--- src/rtl/weight_preload_dma.sv ---
// rtl/weight_preload_dma.sv - Burst sequencer that preloads weight words from external memory into the weight buffer.
module weight_preload_dma #(
    parameter int                    ADDR_W     = 16,
    parameter int                    BUF_ADDR_W = 16,
    parameter int                    DATA_W     = 128,
    parameter int                    EXT_ADDR_W = 32,
    parameter logic [EXT_ADDR_W-1:0] EXT_BASE   = '0,
    parameter int                    MAX_BURST  = 16
) (
    input  logic                  clk,
    input  logic                  rst_n,
    input  logic                  preload_req,
    input  logic [ADDR_W-1:0]     preload_base,
    input  logic [16:0]           preload_count,
    output logic                  preload_done,
    output logic                  rd_req_valid,
    input  logic                  rd_req_ready,
    output logic [EXT_ADDR_W-1:0] rd_req_addr,
    output logic [7:0]            rd_req_len,
    input  logic                  rd_data_valid,
    output logic                  rd_data_ready,
    input  logic [DATA_W-1:0]     rd_data,
    input  logic                  rd_data_last,
    output logic                  buf_we,
    output logic [BUF_ADDR_W-1:0] buf_waddr,
    output logic [DATA_W-1:0]     buf_wdata,
    output logic                  busy,
    output logic                  err
);
    typedef enum logic [2:0] {S_IDLE, S_REQ, S_DATA, S_FLUSH, S_DONE, S_WREL} state_t;

    localparam logic [EXT_ADDR_W-1:0] BYTES = EXT_ADDR_W'(DATA_W / 8);

    state_t            state, state_nx;
    logic [ADDR_W-1:0] base_q;
    logic [16:0]       count_q;
    logic [16:0]       issued_q;
    logic [16:0]       written_q;
    logic [8:0]        beats_left_q;
    logic [16:0]       remaining;
    logic [16:0]       burst;
    logic              beat_ok;
    logic              final_beat;

    // issued_q advances at the request handshake, so remaining already excludes the burst in flight
    assign remaining  = count_q - issued_q;
    assign burst      = (remaining > 17'(MAX_BURST)) ? 17'(MAX_BURST) : remaining;
    assign beat_ok    = (state == S_DATA) && rd_data_valid;
    assign final_beat = (beats_left_q == 9'd1);
    assign busy       = (state != S_IDLE);

    assign rd_req_addr = (state == S_REQ)
                       ? EXT_BASE + (EXT_ADDR_W'(base_q) + EXT_ADDR_W'(issued_q)) * BYTES
                       : '0;
    assign rd_req_len  = (state == S_REQ) ? 8'(burst - 17'd1) : 8'd0;

    always_ff @(posedge clk or negedge rst_n) begin
        if (!rst_n) begin
            state <= S_IDLE;
        end else begin
            state <= state_nx;
        end
    end

    always_comb begin
        state_nx      = state;
        rd_req_valid  = 1'b0;
        rd_data_ready = 1'b0;
        preload_done  = 1'b0;
        case (state)
            S_IDLE: begin
                if (preload_req) begin
                    state_nx = (preload_count == 17'd0) ? S_DONE : S_REQ;
                end
            end
            S_REQ: begin
                rd_req_valid = 1'b1;
                if (rd_req_ready) begin
                    state_nx = S_DATA;
                end
            end
            S_DATA: begin
                rd_data_ready = 1'b1;
                if (rd_data_valid && final_beat) begin
                    state_nx = (remaining == 17'd0) ? S_FLUSH : S_REQ;
                end
            end
            S_FLUSH: state_nx = S_DONE;
            S_DONE: begin
                preload_done = 1'b1;
                state_nx     = S_WREL;
            end
            S_WREL: begin
                if (!preload_req) begin
                    state_nx = S_IDLE;
                end
            end
            default: state_nx = S_IDLE;
        endcase
    end

    always_ff @(posedge clk or negedge rst_n) begin
        if (!rst_n) begin
            base_q       <= '0;
            count_q      <= '0;
            issued_q     <= '0;
            written_q    <= '0;
            beats_left_q <= '0;
            buf_we       <= 1'b0;
            buf_waddr    <= '0;
            buf_wdata    <= '0;
            err          <= 1'b0;
        end else begin
            buf_we <= beat_ok;
            if (state == S_IDLE && preload_req) begin
                base_q    <= preload_base;
                count_q   <= preload_count;
                issued_q  <= '0;
                written_q <= '0;
                err       <= 1'b0;
            end
            if (state == S_REQ && rd_req_ready) begin
                issued_q     <= issued_q + burst;
                beats_left_q <= 9'(burst);
            end
            // Burst length is tracked by our own counter; rd_data_last is only cross-checked
            if (beat_ok) begin
                buf_wdata    <= rd_data;
                buf_waddr    <= BUF_ADDR_W'(EXT_ADDR_W'(base_q) + EXT_ADDR_W'(written_q));
                written_q    <= written_q + 17'd1;
                beats_left_q <= beats_left_q - 9'd1;
                if (rd_data_last != final_beat) begin
                    err <= 1'b1;
                end
            end
        end
    end
endmodule

--- config.mk ---
export PLATFORM = ihp-sg13g2
export DESIGN_NAME = weight_preload_dma
export DESIGN_NICKNAME = d
export VERILOG_FILES = /design/src/rtl/weight_preload_dma.sv
export SDC_FILE = /design/constraint.sdc
export NUM_CORES = 1
export LEC_CHECK = 0
export BUFFER_PORTS_ARGS = -buffer_cell sg13g2_buf_2
export CAP_MARGIN = 20
export CORE_MARGIN = 25
export CORE_UTILIZATION = 54
export CTS_CLUSTER_DIAMETER = 40
export CTS_CLUSTER_SIZE = 8
export DETAILED_ROUTE_END_ITERATION = 7
export HOLD_SLACK_MARGIN = 0.08
export PLACE_DENSITY_LB_ADDON = 0.1
export SYNTH_ARGS = -nofsm -noshare
export SYNTH_HDL_FRONTEND = slang
export SYNTH_SLANG_ARGS = --single-unit
--- constraint.sdc ---
create_clock -name clk -period 3.05 [get_ports clk]
set_clock_uncertainty 0.2 [all_clocks]
set_input_delay 0.4575 -clock clk [delete_from_list [all_inputs] [get_ports clk]]
set_output_delay 0.4575 -clock clk [all_outputs]
set_load 0.02 [all_outputs]
After elaboration in Yosys (flattened, before gate mapping)
Index checks and enable logic that the tools add are counted.
{"block": "op_classes", "n_addsub": 7, "n_lt_le_gt_ge": 1, "eq_ne": 11, "muxes": 21, "n_reduce_logical": 12}
{"operator": "$mux 17", "n": 4}
{"operator": "$logic_not 17->1", "n": 2}
{"operator": "$mux 22", "n": 1}
{"operator": "$add 16x17->18", "n": 1}
{"operator": "$mux 9", "n": 2}
{"operator": "$pmux 3 s6", "n": 1}
{"operator": "$add 17x1->17 const B", "n": 1}
{"operator": "$add 17x17->17", "n": 1}
{"operator": "$gt 17x5->1 const B", "n": 1}
{"operator": "$sub 17x17->17", "n": 1}
{"operator": "$add 16x16->16", "n": 1}
{"operator": "$mux 3", "n": 5}
{"operator": "$eq 9x1->1 const B", "n": 1}
{"operator": "$sub 9x1->9 const B", "n": 1}
{"operator": "$mux 8", "n": 1}
{"operator": "$sub 8x1->8 const B", "n": 1}
{"operator": "$eq 3x2->1 const B", "n": 2}
{"operator": "$eq 3x3->1 const B", "n": 2}
{"operator": "$mux 1", "n": 6}
{"operator": "$ne 2x2->1 const B", "n": 3}
{"operator": "$reduce_bool 2->1", "n": 3}
{"operator": "$logic_and 1x1->1", "n": 4}
{"operator": "$reduce_and 4->1", "n": 1}
{"operator": "$eq 3x1->1 const B", "n": 1}
{"operator": "5 further kinds", "n": 5}
{"block": "totals", "register_bits": 225, "input_bits": 167, "wordCells": 62}

Logic depth before layout (Yosys ltp)
Gate-level depths: netlist of the first run.
{"block": "depth", "ltp_word": 5, "mapped_depth": 15}

Least setup slack after synthesis of the first run
Ideal clock, no wire load.
{"block": "synth_path", "kind": "register to output", "start": "register count_q[1]", "end": "output rd_req_len[5]", "arrival_ns": 2.083, "required_time_ns": 2.392, "slack_ns": 0.309, "stages_incl_launch_ff": 15, "path_cell_list": "dfrbpq_1 > buf_8 > nand2b_1 > a21oi_2 > a21oi_2 > a221oi_1 > nand4_1 > nand3_1 > mux2_1 > a22oi_1 > or4_1 > or2_1 > or3_1 > nor2_1 > buf_1"}
{"block": "synth_via", "elab_chain_cells": 5}
{"element": "from (decl)", "line_no": "36", "source": "logic [16:0] count_q;"}
{"element": "from (signal assigned)", "line_no": "117", "source": "count_q <= preload_count;"}
{"element": "$sub 17x17->17 (*)", "line_no": "46", "source": "assign remaining = count_q - issued_q;"}
{"element": "$gt 17x5->1", "line_no": "47", "source": "assign burst = (remaining > 17'(MAX_BURST)) ? 17'(MAX_BURST) : remaining;"}
{"element": "$mux 17 (*)", "line_no": "47"}
{"element": "$sub 8x1->8 (*)", "line_no": "55", "source": "assign rd_req_len = (state == S_REQ) ? 8'(burst - 17'd1) : 8'd0;"}
{"element": "$mux 8 (*)", "line_no": "55"}
{"element": "to (decl)", "line_no": "19", "source": "output logic [7:0] rd_req_len,"}
Every way passes the cells marked *; elsewhere a longest branch is shown, timed or not.

Worst setup path after layout of the first run
{"block": "layout_path", "start": "register issued_q[0]", "end": "output rd_req_len[7]"}
{"block": "layout_via", "elab_chain_cells": 5}
{"element": "from (decl)", "line_no": "37", "source": "logic [16:0] issued_q;"}
{"element": "from (signal assigned)", "line_no": "123", "source": "issued_q <= issued_q + burst;"}
{"element": "$sub 17x17->17 (*)", "line_no": "46"}
{"element": "$gt 17x5->1", "line_no": "47"}
{"element": "$mux 17 (*)", "line_no": "47"}
{"element": "$sub 8x1->8 (*)", "line_no": "55"}
{"element": "$mux 8 (*)", "line_no": "55"}
Marked as above.

==> results.json, run 1 <==
{
  "status": "complete, but fails checks",
  "worstHoldStart": "buf_waddr[9]",
  "yosysTopAreaCellShare_pct": 52.0,
  "hold_path_class": "flip-flop to flip-flop",
  "ant_nets": 0,
  "synthSimpleGateAreaFrac_pct": 12.7,
  "max_slew_margin_pct": 87.6,
  "grt_pass1_wl_mm": 76.2,
  "swShare_pct": 27.6,
  "post_drt_wl_per_cell_um": 31.8,
  "dieHeight_um": 248,
  "clkTransAtPathRegs_ns": 0.02,
  "failed_checks": "setup timing",
  "firstDrtPassIters": 4,
  "fanout_violations": 0,
  "holdPathEnd": "buf_waddr[9]",
  "cellPowerDensity_mw_per_mm2": 520,
  "syn_area_mm2": 0.0211,
  "dp_hpwl_mm": 41.6,
  "clock_sinks": 224,
  "rsz0062_at_grt": "yes",
  "timing.rr.end": "issued_q[16]",
  "ys_ff_latch": 224,
  "postSynthAreaPerCell_um2": 18.5,
  "synth.mux.area_fraction_pct": 15.5,
  "design_area_mm2": 0.0277,
  "antenna_found_initial": 0,
  "ys_warn_count": 1,
  "num_antenna_cells": 0,
  "finalCritPeriodShare_pct": 100,
  "ir_worst_vdd_uv": 6170,
  "yosysTopAreaCell": "dfrbpq_1",
  "seq_area_frac_synth_pct": 52.0,
  "drt_iter0_drc": 549,
  "gp_congestion": 0.641,
  "hold_viol": 0,
  "comb_power_share_pct": 29.5,
  "tns_ns": -0.0310,
  "wl_mm": 52.3,
  "rrSetupSlack_ns": 0.24,
  "htreeDepth": 3,
  "startpoint_type": "flip-flop",
  "grt_max_degree": 9,
  "dpl_cell_area_mm2": 0.0243,
  "io-pin-count": 357,
  "drv_cap": 0,
  "synth_compound_area_share_pct": 8.51,
  "min_path_cells": 2,
  "hold_buffers": 0,
  "power_frac_seq_pct": 43.3,
  "cts_tree": "built",
  "drcViolationCount": 0,
  "clock.fmax_mhz": 327,
  "area_growth_pct": 31.4,
  "fillers": 1609,
  "clk-insertion-delay-late_ns": 0.31,
  "clock_power_share_pct": 27.2,
  "root_buffer": "buf_8",
  "critical_path_class": "flip-flop to output pin",
  "grt_use_total_pct": 10.8,
  "critPathMaxFanout": 6,
  "die_area_mm2": 0.0614,
  "start_util_pct": 55.6,
  "slew_viol_final": 0,
  "synth_comb_area_leader": "multiplexers",
  "cp.arrival_ns": 2.40,
  "numCtsBuffers": 52,
  "p_int_uw": 10400,
  "yosys-top-cells-area": "dfrbpq_1 (52%), mux2_1 (15%), xnor2_1 (4.1%)",
  "nNetsFinal": 1776,
  "grt_overflow": 0,
  "drive_above_1_share_pct": 28.9,
  "layout_min_cycle_time_ns": 3.06,
  "viasPerCell": 5.92,
  "leakagePower_uw": 0.876,
  "reg2reg_from": "issued_q[6]",
  "required_ns": 2.39,
  "worst_slack_ns": -0.00787,
  "final_common_cell": "buf_2",
  "tapcell.inserted": 0,
  "synthCells": 1139,
  "cp-end-kind": "output pin",
  "die_w_um": 248,
  "synthDistinctLibCells": 34,
  "p_switching_uw": 3980,
  "reg2reg_depth": 16,
  "coreArea_mm2": 0.0379,
  "synthXorXnorAreaFrac_pct": 5.85,
  "port_buffers": 342,
  "setup_violations": 5,
  "grt_pass1_vias": 9926,
  "num_vias": 9736,
  "placementRows": 51,
  "final_cell_mix": "buf_2 (352), dfrbpq_1 (209), mux2_1 (180)",
  "tightest_slew_ns": 0.311,
  "ctsLongestPathBuffers": 3
}
[worst max-delay path by stage]
stage,startpoint,end,depth (start not counted)
after floorplan,count_q[1],rd_req_len[5],14
after global placement,issued_q[1],rd_req_addr[20],13
after detailed placement,issued_q[7],rd_req_len[7],13
after CTS,issued_q[9],rd_req_len[7],14
after global routing,issued_q[9],rd_req_len[7],16
final,issued_q[0],rd_req_len[7],21
[sequential cells by signal (all words and copies together) (netlist names)]
register / cells
beats_left_q: 9
written_q: 16
count_q: 17
buf_waddr: 16
err: 1
base_q: 16
buf_wdata: 128
state: 3
issued_q: 17
buf_we: 1
[final cells by class]
| cell class | instances | area (µm²) | share of cell area, % |
|---|---|---|---|
| Timing Repair Buffer | 514 | 4510 | 16.3 |
| Clock inverter | 23 | 163 | 0.589 |
| Inverter | 45 | 247 | 0.890 |
| Clock buffer | 66 | 2670 | 9.62 |
| Tie cell | 14 | 102 | 0.366 |
| Multi-Input combinational cell | 758 | 9040 | 32.6 |
| Sequential cell | 224 | 11000 | 39.7 |
[cells in the mapped netlist, drive strengths merged]
cell type,n
nand3b,3
or4,1
a21oi,55
o21ai,87
nand4,10
nor2,79
and2,25
nand2b,23
xnor2,60
a22oi,7
nand3,27
buf,111
mux2,180
nand2,77
nor4,13
and3,6
dfrbpq,224
inv,45
or3,5
and4,3
or2,9
tielo,1
nor3,12
nor2b,20
xor2,25
a21o,16
a221oi,15
[metrics by stage]
step                      std cells  worst slack [ns]  power, µW  hold slack, ns  util (%)
after floorplan                1152             0.309       8770          0.0676         -
after global placement         1496             0.223      10300          0.0728      63.9
after detailed placement       1496            0.0359      10400          0.0754      63.9
after CTS                      1616           0.00137      14400          0.0819      72.3
after global routing           1644            -0.168      15000          0.0936      73.1
final                          1644          -0.00787      14400          0.0769      73.1
[power groups by stage]
stage	Combinational (µW)	Sequential, µW	Clock, µW
finish	4250	6240	3930
global route	4570	6340	4070
CTS	4200	6240	3940
detailed placement	4130	6260	0
global placement	4130	6200	0
floorplan	2210	6560	0
[kinds of logic (layout without fill, tap and decap cells)]
kind of cell / Yosys count / after routing
AOI/OAI and AO/OA: 180 / 180
xor gates and xnor gates: 85 / 85
buffers and inverters: 156 / 648
DFF: 224 / 224
muxes: 180 / 180
other: 1 / 14
and+or+nand+nor: 313 / 313
[critical path, stage by stage, from the launching register on]
cell      delay (ns)
dfrbpq_2        0.21
nor2b_2         0.16
a221oi_1        0.10
a22oi_1         0.14
buf_1           0.11
buf_1           0.06
buf_1           0.06
buf_1           0.07
buf_1           0.08
buf_1           0.07
buf_1           0.06
buf_1           0.06
buf_1           0.06
buf_1           0.06
buf_1           0.07
nand2_2         0.07
xnor2_1         0.12
buf_1           0.10
or3_1           0.17
nor2_2          0.08
buf_8           0.10
buf_8           0.07
[layer usage]
| layer | wire [µm] | vias up | track usage (%) |
|---|---|---|---|
| Metal3 | 24500 | 185 | 18.2 |
| Metal1 | - | 5004 | - |
| Metal4 | 922 | 0 | 0 |
| Metal2 | 26900 | 4547 | 25.8 |
| Metal5 | 0 | - | 0 |
[timing repair]
| action | in CTS | in global routing |
|---|---|---|
| gates resized for setup | 20 | 21 |
| setup buffers | 31 | 28 |
| pin swaps | 18 | 32 |
| hold endpoints to repair | 0 | 0 |
| endpoints found under the setup margin | 11 | 12 |
Power figures use the tool's default switching activity.
==> run 2: changes to the inputs <==
--- a/config.mk
+++ b/config.mk
@@ -12,8 +12,8 @@
 export CTS_CLUSTER_DIAMETER = 40
 export CTS_CLUSTER_SIZE = 8
 export DETAILED_ROUTE_END_ITERATION = 7
-export HOLD_SLACK_MARGIN = 0.08
-export PLACE_DENSITY_LB_ADDON = 0.1
+export PLACE_DENSITY = 0.82
 export SYNTH_ARGS = -nofsm -noshare
 export SYNTH_HDL_FRONTEND = slang
 export SYNTH_SLANG_ARGS = --single-unit
+export TNS_END_PERCENT = 1
==> run 2 against run 1 <==
The flow still finishes with violations (setup timing); clock power up 4%; largest cell class unchanged; register-to-register slack gained 0.04 ns; sequential share of layout area grew 0.27 points; sequential power increased by 1%; via count increased by 4.6%; first-iteration DRC count grew 20%; total power increased by 2.0%; combinational power increased by 2%; critical path type unchanged; die area unchanged; worst setup slack worse by 0.12 ns; final area is 0.72% lower; non-clock buffer count decreased by 25.
==> results.json, run 2 (synthesis gave the netlist of run 1 again) <==
{
  "highest_layer": "Metal4",
  "critPathLaunch": "issued_q[5]",
  "gp_congestion": 0.650,
  "layout_min_cycle_time_ns": 3.17,
  "required_ns": 2.39,
  "dieHeight_um": 248,
  "coreArea_mm2": 0.0379,
  "clock_sinks": 224,
  "antenna_found_initial": 0,
  "startpoint_type": "flip-flop",
  "grt_overflow": 0,
  "largest_registers": "buf_wdata: 128 flops, count_q: 17 flops, issued_q: 17 flops",
  "design_area_mm2": 0.0275,
  "wl_metal2_mm": 28.7,
  "largest_reg_flops": 128,
  "dpl.cell_count": 1491,
  "nNetsFinal": 1751,
  "numCtsBuffers": 52,
  "port_buffers": 342,
  "failed_checks": "setup timing",
  "ant_nets": 0,
  "drive_above_1_share_pct": 28.6,
  "firstDrtPassIters": 5,
  "ir_worst_vdd_uv": 11900,
  "grt_pass1_vias": 10100,
  "cts_tree": "built",
  "hold_viol": 0,
  "tightest_slew_ns": 0.363,
  "dp_hpwl_mm": 42.1,
  "root_buffer": "buf_8",
  "drcViolationCount": 0,
  "slew_viol_final": 0,
  "drt_iter0_drc": 657,
  "io-pin-count": 357,
  "worst_slack_ns": -0.124,
  "htreeDepth": 3,
  "cp-end-kind": "output pin",
  "grt_pass1_wl_mm": 81.6,
  "die_w_um": 248,
  "hold_buffers": 0,
  "final_cell_mix": "buf_2 (344), dfrbpq_1 (212), mux2_1 (180)",
  "fin_util_pct": 72.6,
  "setup_violations": 10,
  "dr_wl_metal3_mm": 26.2,
  "drv_cap": 0,
  "wl_metal4_mm": 1.93,
  "worstHoldStart": "buf_waddr[8]",
  "clkTransAtPathRegs_ns": 0.03,
  "start_util_pct": 55.6,
  "crit_path_end": "rd_req_len[2]",
  "grt_max_degree": 9,
  "clk-insertion-delay-late_ns": 0.31,
  "leakagePower_uw": 0.911,
  "critPathMaxFanout": 5,
  "rsz0062_at_grt": "yes",
  "viasPerCell": 6.29,
  "clock.fmax_mhz": 315,
  "fanout_violations": 0,
  "dpl_cell_area_mm2": 0.0242,
  "reg2reg_from": "issued_q[5]",
  "post_drt_wl_per_cell_um": 35.1,
  "max_slew_margin_pct": 85.5,
  "cellPowerDensity_mw_per_mm2": 534,
  "reg2reg_depth": 17,
  "critical_path_class": "flip-flop to output pin",
  "num_antenna_cells": 0,
  "place_ws_ns": 0.134,
  "fin_cells": 1620,
  "placementRows": 51,
  "num_vias": 10200,
  "status": "complete, but fails checks",
  "cp.arrival_ns": 2.52,
  "hold_path_class": "flip-flop to flip-flop",
  "area_growth_pct": 30.5,
  "rrSetupSlack_ns": 0.28,
  "ctsLongestPathBuffers": 3,
  "tapcell.inserted": 0,
  "top_register": "buf_wdata",
  "final_common_cell": "buf_2",
  "timing.rr.end": "issued_q[13]",
  "die_area_mm2": 0.0614,
  "finalCritPeriodShare_pct": 104,
  "grt_use_total_pct": 11.6,
  "wl_mm": 56.8
}
## run 2: cell types whose count changed in the layout (fill, tap and decap cells not counted), moves of 3 or more
cell      before  now
buf_1        152  140
dfrbpq_1     209  212
inv_2         10    7
inv_1         54   49
buf_2        352  344
dfrbpq_2      15   12
inv_4          4    9
## run 2: metal layers
metal	global-route usage, %	up-vias
Metal4	0.295	0
Metal5	0	-
Metal3	18.9	346
Metal2	28.2	4884
Metal1	-	4958
## run 2: worst min path at each step
stage,end,depth (start not counted)
2_1_floorplan,beats_left_q[7],1
6_report,buf_waddr[8],2
4_1_cts,buf_waddr[8],2
3_5_place_dp,buf_waddr[8],2
5_1_grt,buf_waddr[5],2
3_3_place_gp,buf_waddr[8],2
## run 2: final cells by class
type / count / area (µm²)
clock buffer: 70 / 2740
clock inverter: 20 / 171
fill: 1503 / 10400
inverter: 45 / 245
multi-input combinational: 758 / 9030
sequential: 224 / 11000
tie: 14 / 102
timing repair buffer: 489 / 4250
## run 2: through the flow
step | hold WS (ns) | TNS (ns) | total power, µW
2_1_floorplan | 0.0676 | 0 | 8770
3_3_place_gp | 0.0736 | 0 | 10300
3_5_place_dp | 0.0772 | 0 | 10400
4_1_cts | 0.0847 | 0 | 14600
5_1_grt | 0.0956 | -2.74 | 15200
6_report | 0.0788 | -0.775 | 14700
## run 2: what timing repair did
item / 4_1_cts / 5_1_grt
endpoints found under the setup margin: 11 / 14
gates resized for setup: 14 / 17
setup buffers: 21 / 18
pin swaps: 11 / 19
## run 2: power breakdown
group / total [µW] / internal, µW / switching, µW
logic: 4330 / 1920 / 2410
clock network: 4080 / 2890 / 1190
registers: 6300 / 5700 / 600
## run 2: critical path, cell delays in order (launching register included)
cell and delay (ns):
dfrbpq_2 0.20, buf_1 0.11, nand2b_1 0.14, a21oi_1 0.13, nor3_1 0.06, o21ai_1 0.14, nand3b_1 0.19, buf_1 0.11
a221oi_1 0.19, xnor2_1 0.11, or4_1 0.23, buf_1 0.09, buf_1 0.07, nor3_2 0.17, a21oi_1 0.14, buf_2 0.13
==> run 3: changes to the inputs <==
--- a/config.mk
+++ b/config.mk
@@ -13,6 +13,7 @@
 export CTS_CLUSTER_SIZE = 8
 export DETAILED_ROUTE_END_ITERATION = 7
 export PLACE_DENSITY = 0.82
+export RECOVER_POWER = 25
 export SYNTH_ARGS = -nofsm -noshare
 export SYNTH_HDL_FRONTEND = slang
 export SYNTH_SLANG_ARGS = --single-unit
==> run 3 against run 2 <==
The run still ends with setup timing unresolved; non-clock buffer count unchanged; largest cell class unchanged; total power down 0.38%; global-route usage unchanged; sequential share of layout area up 0.13 points; highest routed layer unchanged.
==> results.json, run 3 (synthesis gave the netlist of run 1 again) <==
{
  "hold_buffers": 0,
  "critPathMaxFanout": 5,
  "placementRows": 51,
  "num_antenna_cells": 0,
  "clkTransAtPathRegs_ns": 0.03,
  "cts_tree": "built",
  "root_buffer": "buf_8",
  "largest_registers": "buf_wdata: 128 flops, count_q: 17 flops, issued_q: 17 flops",
  "num_vias": 10100,
  "critical_path_class": "flip-flop to output pin",
  "crit_family": "simple AND/OR/NAND/NOR gates",
  "finalCritPeriodShare_pct": 104,
  "max_slew_margin_pct": 85.1,
  "setup_violations": 10,
  "status": "complete, but fails checks",
  "ir_worst_vdd_uv": 11800,
  "drv_cap": 0,
  "dp_hpwl_mm": 42.1,
  "top_register": "buf_wdata",
  "hold_viol": 0,
  "largest_reg_flops": 128,
  "grt_overflow": 0,
  "ctsLongestPathBuffers": 3,
  "required_ns": 2.39,
  "regArea_mm2": 0.0110,
  "clock.fmax_mhz": 316,
  "drive_above_1_share_pct": 25.6,
  "cp-end-kind": "output pin",
  "port_buffers": 342,
  "area_growth_pct": 30.1,
  "final_common_cell": "buf_2",
  "htreeDepth": 3,
  "viasPerCell": 6.26,
  "io-pin-count": 357,
  "slowest_stage": "or4_1",
  "final_cell_mix": "buf_2 (296), dfrbpq_1 (212), buf_1 (188)",
  "cpPeakStageDelay_ns": 0.23,
  "start_util_pct": 55.6,
  "cp.arrival_ns": 2.51,
  "grt_max_degree": 9,
  "dieHeight_um": 248,
  "crit_path_frequent_cell": "buf_1",
  "startpoint_type": "flip-flop",
  "path_cells": "buf_1 > nand2b_1 > a21oi_1 > nor3_1 > o21ai_1 > nand3b_1 > buf_1 > a221oi_1 > xnor2_1 > or4_1 > buf_1 > buf_1 > nor3_2 > a21oi_1 > buf_2",
  "nNetsFinal": 1751,
  "clk-insertion-delay-late_ns": 0.31,
  "firstDrtPassIters": 5,
  "fillers": 1538,
  "worstPathBufferInverterCount": 5,
  "wl_mm": 56.8,
  "die_w_um": 248,
  "grt_pass1_wl_mm": 81.6,
  "multiInputGateArea_mm2": 0.00903,
  "place_ws_ns": 0.134,
  "failed_checks": "setup timing",
  "slew_viol_final": 0,
  "rsz0062_at_grt": "yes",
  "post_drt_wl_per_cell_um": 35.0,
  "tightest_slew_ns": 0.375,
  "ant_nets": 0,
  "fanout_violations": 0,
  "numCtsBuffers": 52,
  "grt_pass1_vias": 10100,
  "clock_sinks": 224,
  "antenna_found_initial": 0,
  "fin_util_pct": 72.4,
  "gp_congestion": 0.650,
  "tapcell.inserted": 0,
  "leakagePower_uw": 0.909,
  "layout_min_cycle_time_ns": 3.17,
  "die_area_mm2": 0.0614,
  "hold_path_class": "flip-flop to flip-flop",
  "coreArea_mm2": 0.0379,
  "drt_iter0_drc": 642,
  "worst_slack_ns": -0.118,
  "grt_use_total_pct": 11.6,
  "drcViolationCount": 0,
  "cellPowerDensity_mw_per_mm2": 534
}
==> run 3: cell types whose count changed in the layout (fill, tap and decap cells not counted) <==
cell,previous run,this run
buf_1,140,188
buf_2,344,296
==> run 3: worst paths after layout <==
check                             start            end  slack [ns]  cells after the start
max                         issued_q[5]  rd_req_len[2]       -0.12                     15
min reg2reg                buf_waddr[8]   buf_waddr[8]        0.08                      2
max in group asynchronous         rst_n  buf_wdata[86]        1.55                      4
max reg2reg                 issued_q[5]   issued_q[13]        0.28                     17
min in group asynchronous         rst_n      base_q[0]        0.39                      2
min                        buf_waddr[8]   buf_waddr[8]        0.08                      2
==> run 3: report_power, final <==
part           switching (µW)  internal (µW)  total, µW
sequential                593           5700       6290
combinational            2420           1860       4280
clock                    1190           2890       4080
==> run 3: timing repair <==
| action | CTS | global route |
|---|---|---|
| pin swaps | 11 | 19 |
| setup buffers | 21 | 18 |
| setup endpoints to repair | 11 | 14 |
| gates cloned | 0 | 0 |
| gates resized for setup | 14 | 17 |
==> run 3: final cells by class <==
| type | count | area share [%] |
|---|---|---|
| Clock buffer | 70 | 9.98 |
| Clock inverter | 20 | 0.621 |
| Sequential cell | 224 | 40.1 |
| Inverter | 45 | 0.892 |
| Multi-Input combinational cell | 758 | 32.9 |
| Timing Repair Buffer | 489 | 15.2 |
| Tie cell | 14 | 0.370 |
==> run 3: worst register-to-register path, delay by kind of cell, from the launching register on <==
kind            cells  stage delay (ns)
mux                 1             0.16
flops               1             0.20
buf+inv             5             0.57
compound gates      4             0.57
simple gates        7             0.97
==> run 3: through the flow <==
step                instances  power (µW)  hold WS (ns)  setup TNS (ns)  cell area, µm²
global placement         1491       10300        0.0736               0           24200
floorplan                1152        8770        0.0676               0           21200
CTS                      1602       14600        0.0847               0           27300
global route             1620       15100        0.0951           -2.74           27500
detailed placement       1491       10400        0.0772               0           24200
finish                   1620       14600        0.0793          -0.727           27500
==> run 3: metal layers <==
metal | wire length (µm) | up-vias | track usage [%]
Metal5 | 0 | - | 0
Metal4 | 1740 | 0 | 0.295
Metal3 | 26100 | 323 | 18.9
Metal2 | 28900 | 4864 | 28.2
Metal1 | - | 4957 | -
